--- src/rtl/map_pkg.sv ---
// Shared map constants: tile ids used by physics and the writer, map geometry,
// and the tile writer FSM state type.
package map_pkg;

    localparam int unsigned TILE_SKY      = 63;
    localparam int unsigned TILE_BRICK    = 1;
    localparam int unsigned TILE_QUESTION = 2;
    localparam int unsigned TILE_USED     = 3;

    localparam int unsigned MAP_COLS = 212;
    localparam int unsigned MAP_ROWS = 19;

    typedef enum logic [2:0] {
        StIdle,
        StRead,
        StDecide,
        StWrite,
        StCooldown
    } writer_state_e;

endpackage

--- src/rtl/tile_addr_calc.sv ---
// Row/column to linear map address, plus a flag saying the tile lies inside the map.
module tile_addr_calc #(
    parameter int unsigned MAP_COLS = map_pkg::MAP_COLS,
    parameter int unsigned MAP_ROWS = map_pkg::MAP_ROWS,
    parameter int unsigned ADDR_W   = 12
) (
    input  logic [4:0]        row,
    input  logic [7:0]        col,
    output logic [ADDR_W-1:0] addr,
    output logic              in_range
);

    // Wide enough for the largest out-of-range product, so nothing wraps before the range test.
    localparam int unsigned ProdW = ADDR_W + 2;

    logic [ProdW-1:0] full;

    assign full     = ProdW'(row) * ProdW'(MAP_COLS) + ProdW'(col);
    assign addr     = full[ADDR_W-1:0];
    assign in_range = (32'(row) < MAP_ROWS) && (32'(col) < MAP_COLS);

endmodule

--- src/rtl/map_tile_writer.sv ---
// Read-modify-write owner of map RAM port B: breaks bricks, spends question blocks,
// then holds off further bumps for a few game ticks while the tile animates.
module map_tile_writer #(
    parameter int unsigned MAP_COLS       = map_pkg::MAP_COLS,
    parameter int unsigned MAP_ROWS       = map_pkg::MAP_ROWS,
    parameter int unsigned ADDR_W         = 12,
    parameter int unsigned ID_W           = 6,
    parameter int unsigned COOLDOWN_TICKS = 3
) (
    input  logic              clk,
    input  logic              rst,
    input  logic              tick_en,
    input  logic              bump_req,
    input  logic [4:0]        bump_row,
    input  logic [7:0]        bump_col,
    output logic              bump_ready,
    output logic [ADDR_W-1:0] rd_addr,
    input  logic [ID_W-1:0]   rd_data,
    output logic              wr_en,
    output logic [ADDR_W-1:0] wr_addr,
    output logic [ID_W-1:0]   wr_data,
    output logic              coin_pulse,
    output logic              break_pulse,
    output logic              bump_active,
    output logic [ADDR_W-1:0] bump_tile
);

    import map_pkg::*;

    localparam int unsigned CntW = $clog2(COOLDOWN_TICKS + 1);

    writer_state_e state_q, state_d;
    logic [ADDR_W-1:0] addr_q, addr_d;
    logic [CntW-1:0]   cnt_q, cnt_d;
    logic [ADDR_W-1:0] rd_addr_q, rd_addr_d;
    logic [ADDR_W-1:0] wr_addr_q, wr_addr_d;
    logic [ID_W-1:0]   wr_data_q, wr_data_d;
    logic              wr_en_q, wr_en_d;
    logic              coin_q, coin_d;
    logic              break_q, break_d;

    logic [ADDR_W-1:0] calc_addr;
    logic              calc_in_range;

    tile_addr_calc #(
        .MAP_COLS(MAP_COLS),
        .MAP_ROWS(MAP_ROWS),
        .ADDR_W  (ADDR_W)
    ) u_addr (
        .row     (bump_row),
        .col     (bump_col),
        .addr    (calc_addr),
        .in_range(calc_in_range)
    );

    always_comb begin
        state_d   = state_q;
        addr_d    = addr_q;
        cnt_d     = cnt_q;
        rd_addr_d = rd_addr_q;
        wr_addr_d = wr_addr_q;
        wr_data_d = wr_data_q;
        wr_en_d   = 1'b0;
        coin_d    = 1'b0;
        break_d   = 1'b0;

        case (state_q)
            StIdle: begin
                // Out-of-range requests are consumed here without leaving idle.
                if (bump_req && calc_in_range) begin
                    addr_d    = calc_addr;
                    rd_addr_d = calc_addr;
                    state_d   = StRead;
                end
            end
            StRead: state_d = StDecide;
            StDecide: begin
                if (rd_data == ID_W'(TILE_BRICK)) begin
                    wr_en_d   = 1'b1;
                    wr_addr_d = addr_q;
                    wr_data_d = ID_W'(TILE_SKY);
                    break_d   = 1'b1;
                    state_d   = StWrite;
                end else if (rd_data == ID_W'(TILE_QUESTION)) begin
                    wr_en_d   = 1'b1;
                    wr_addr_d = addr_q;
                    wr_data_d = ID_W'(TILE_USED);
                    coin_d    = 1'b1;
                    state_d   = StWrite;
                end else begin
                    state_d = StIdle;
                end
            end
            StWrite: begin
                cnt_d   = '0;
                state_d = StCooldown;
            end
            StCooldown: begin
                if (tick_en) begin
                    if (cnt_q == CntW'(COOLDOWN_TICKS - 1)) begin
                        cnt_d   = '0;
                        state_d = StIdle;
                    end else begin
                        cnt_d = cnt_q + 1'b1;
                    end
                end
            end
            default: state_d = StIdle;
        endcase
    end

    always_ff @(posedge clk) begin
        if (rst) begin
            state_q   <= StIdle;
            addr_q    <= '0;
            cnt_q     <= '0;
            rd_addr_q <= '0;
            wr_addr_q <= '0;
            wr_data_q <= '0;
            wr_en_q   <= 1'b0;
            coin_q    <= 1'b0;
            break_q   <= 1'b0;
        end else begin
            state_q   <= state_d;
            addr_q    <= addr_d;
            cnt_q     <= cnt_d;
            rd_addr_q <= rd_addr_d;
            wr_addr_q <= wr_addr_d;
            wr_data_q <= wr_data_d;
            wr_en_q   <= wr_en_d;
            coin_q    <= coin_d;
            break_q   <= break_d;
        end
    end

    assign bump_ready  = (state_q == StIdle);
    assign bump_active = (state_q == StCooldown);
    assign bump_tile   = addr_q;
    assign rd_addr     = rd_addr_q;
    assign wr_en       = wr_en_q;
    assign wr_addr     = wr_addr_q;
    assign wr_data     = wr_data_q;
    assign coin_pulse  = coin_q;
    assign break_pulse = break_q;

endmodule

--- config.mk ---
export PLATFORM = asap7
export DESIGN_NAME = map_tile_writer
export DESIGN_NICKNAME = d
export VERILOG_FILES = /design/src/rtl/map_pkg.sv /design/src/rtl/tile_addr_calc.sv /design/src/rtl/map_tile_writer.sv
export SDC_FILE = /design/constraint.sdc
export NUM_CORES = 1
export LEC_CHECK = 0
export BUFFER_PORTS_ARGS = -buffer_cell BUFx2_ASAP7_75t_R
export CORE_MARGIN = 1
export CORE_UTILIZATION = 59
export CORNER = BC
export DETAILED_ROUTE_END_ITERATION = 12
export GPL_TIMING_DRIVEN = 0
export PLACE_DENSITY = 0.87
export SYNTH_ARGS = -nofsm -noshare
export SYNTH_HDL_FRONTEND = slang
export SYNTH_SLANG_ARGS = --single-unit
export TNS_END_PERCENT = 100
--- constraint.sdc ---
# times in ps, capacitances in fF
create_clock -name clk -period 990 [get_ports clk]
set_input_delay 247.5 -clock clk [delete_from_list [all_inputs] [get_ports clk]]
set_output_delay 247.5 -clock clk [all_outputs]
set_load 3 [all_outputs]
==> impl_metrics.ini <==
[hold_path]
min_from = wr_data[1]$_SDFFE_PP0P_
min_to = wr_data[1]$_SDFFE_PP0P_
hold_depth = 2
hp-class = flop to flop

[logic_synthesis]
yosys.area_share.simple_pct = 22.6
synth_comb_area_leader = compound AO/OA/AOI/OAI gates
synth-adder-area-share_pct = 4.64
synth_seq_cells = 34
avgSynthCellArea_sq_um = 0.116
synth_compound_area_share_pct = 24.4
yosys.cell_types.count = 40
synth_nets = 340
synth_warnings = 1
synth_xor_area_share_pct = 5.32
synth_area_leaders = DFFHQNx1 27%, OA211x2 9.0%, OR3x1 6.3%
synth.largest_area_cell = DFFHQNx1
syn_inst = 312
synth_top_area_share_pct = 27.4
syn-cell-area_sq_um = 36.1
synth_seq_area_share_pct = 27.4

[place]
io_buffer_count = 65
gp_congestion = 0.526
place_hpwl_microns = 551

[route]
viasPerCell = 6.57
drt-pass1-iter-count = 3
wl_per_cell_microns = 1.52
drcViolationCount = 0
num_vias = 2891
drt-total-wl_microns = 669
ant_nets = 0
drtIter0Drc = 41

[setup_path]
endpoint_kind = flop
worst_setup_path_start_kind = input port
timing.rr.end = wr_addr[9]$_SDFFE_PP0P_
reg2reg_from = state_q[1]$_SDFFE_PP0P_
cp_max_fo = 10
arrival_ps = 612
ff2ff_setup_slack_ps = 795
critical_path_class = input port to flop
reg2reg_depth = 5
cp.required_ps = 1025

[power]
finalPower_w = 0.000140
power_density_nw_per_um2 = 3250
p_leak_nw = 28.6
ir_worst_vdd_mv = 0.803

[timing]
slew_violations = 0
rsz0062_at_grt = no
worst_slew_pin_slew_ps = 52.5
skew_ps = 2.53
setup_viol = 0
fin_crit_ps = 576
slew_headroom_pct = 83.6
hold_violations = 0
finalSetupTns_ps = 0
finalCritPeriodShare_pct = 58.2
fmax_mhz = 1740

[grt]
grt_pass1_wl_microns = 1120
grt_pass1_vias = 2623
grt-ovfl-total = 0
grt_max_degree = 11
track_usage_pct = 8.58

[clocking]
cts_sinks = 34
numCtsBuffers = 5
clockBufferDepth = 2
htree_levels = 2
holdBufCountCts = 0
cts.repair.resized = 0
clock_latency_ps = 36
cts_setup_buffers = 0
clk_pin_slew_worst_paths_ps = 21
clockRootBuffer = BUFx2
cts_tree = done

[die]
num_io_pins = 70
core_area_sq_um = 58.8
die_area_sq_um = 96.6
die_h_microns = 9.83
start_util_pct = 61.5
num_rows = 28
die_w_microns = 9.83

[job]
drv_cap = 0

[cells_and_area]
syn2layout_area_growth_pct = 19.0
nNetsFinal = 412
drive_above_1_share_pct = 48.7
diodes = 0

[outcome]
status = finished clean
per-layer routing:
layer	wire length, microns	part of all wire (%)	global-route usage [%]
M2	248	37	18.8
M3	333	50	17.6
M7	0	0	0
M4	59	8.8	2.00
M5	28	4.2	3.25
M6	0	0	0
cell type report:
cell class                 count  area [sq um]
fill                         338          15.8
sequential                    34          9.91
clock buffer                   7         0.510
inverter                      54          2.51
timing repair buffer          65          4.74
multi-input combinational    188          20.6
tap                           56          1.63
buffer                        36          3.13
critical path, stage by stage:
cell and delay [ps]:
BUFx2 13, BUFx6f 18, BUFx2 26, XOR2x2 31, FAx1 24, INVx1 33
XNOR2x2 33, OR3x1 20, OA211x2 28, FAx1 24, INVx1 10, OR5x1 31
AO21x2 25, OR2x2 19, AO221x2 24
state kept, by name (all words and copies together) (netlist names):
register     cells
rd_addr         12
wr_addr         12
state_q          3
cnt_q            2
wr_data          2
break_pulse      1
coin_pulse       1
wr_en            1
kinds of logic (layout without fill, tap and decap cells):
family | Yosys count | after routing
AOI/OAI and AO/OA | 77 | 77
xor gates and xnor gates | 12 | 12
adders and majority gates | 10 | 10
buffers and inverters | 90 | 162
DFF | 34 | 34
and+or+nand+nor | 89 | 89
Yosys cell counts (all sizes together):
cell type  instances
AND2               6
AND3              12
AND4               5
AO21              18
AO22               1
AO221              1
AO31               1
AO32               6
AOI21              1
AOI211             1
AOI22              1
AOI221             1
BUF               36
DFFHQN            34
FA                 5
INV               54
MAJ                5
NAND2             18
NAND3              1
NOR2              11
NOR3               1
OA21              14
OA211             28
OA31               2
OAI21              2
OR2                4
OR3               26
OR4                4
OR5                1
XNOR2              9
XOR2               3
report_power, final:
group	switching, W	internal, W	leakage [nW]	total (W)
clock	0.0000158	0.00000939	0.304	0.0000252
combinational	0.0000291	0.0000285	22.7	0.0000576
sequential	0.00000143	0.0000556	5.58	0.0000570
total	0.0000463	0.0000935	28.6	0.000140
cells in the final DEF (no fill, tap or decap), types with 3 or more instances in the layout:
master / synthesis / layout
XOR2x2: 3 / 3
OR4x1: 3 / 3
DFFHQNx1: 34 / 34
AND4x1: 5 / 5
BUFx4f: 3 / 3
OA211x2: 28 / 28
BUFx6f: 5 / 5
OR3x1: 26 / 26
AO32x1: 6 / 6
AO21x1: 17 / 17
NOR2x1: 11 / 11
AND3x1: 12 / 12
XNOR2x2: 9 / 9
OA21x2: 14 / 14
BUFx2: 27 / 99
FAx1: 5 / 5
AND2x2: 5 / 5
MAJx2: 5 / 5
NAND2x1: 18 / 18
OR2x2: 4 / 4
INVx1: 50 / 50
through the flow:
| step | hold slack (ps) | util (%) | area [sq um] | setup WS [ps] | cells |
|---|---|---|---|---|---|
| after global placement | 47.9 | 72.3 | 42.5 | 371 | 433 |
| after floorplan | 48.3 | - | 36.1 | 406 | 312 |
| final | 48.4 | 73.2 | 43.0 | 414 | 440 |
| after global routing | 50.6 | 73.2 | 43.0 | 406 | 440 |
| after detailed placement | 48.1 | 72.3 | 42.5 | 370 | 433 |
| after CTS | 48.5 | 73.2 | 43.0 | 415 | 440 |
worst max-delay path by stage:
| stage | startpoint | to | slack [ps] |
|---|---|---|---|
| detailed placement | bump_row[2] | rd_addr[11]$_SDFFE_PP0P_ | 370 |
| global route | bump_row[2] | rd_addr[11]$_SDFFE_PP0P_ | 406 |
| CTS | bump_row[2] | rd_addr[11]$_SDFFE_PP0P_ | 415 |
| floorplan | bump_row[2] | rd_addr[11]$_SDFFE_PP0P_ | 406 |
| global placement | bump_row[2] | rd_addr[11]$_SDFFE_PP0P_ | 371 |
| finish | bump_row[2] | rd_addr[11]$_SDFFE_PP0P_ | 414 |
No activity file was read; power rests on OpenSTA's default activity.
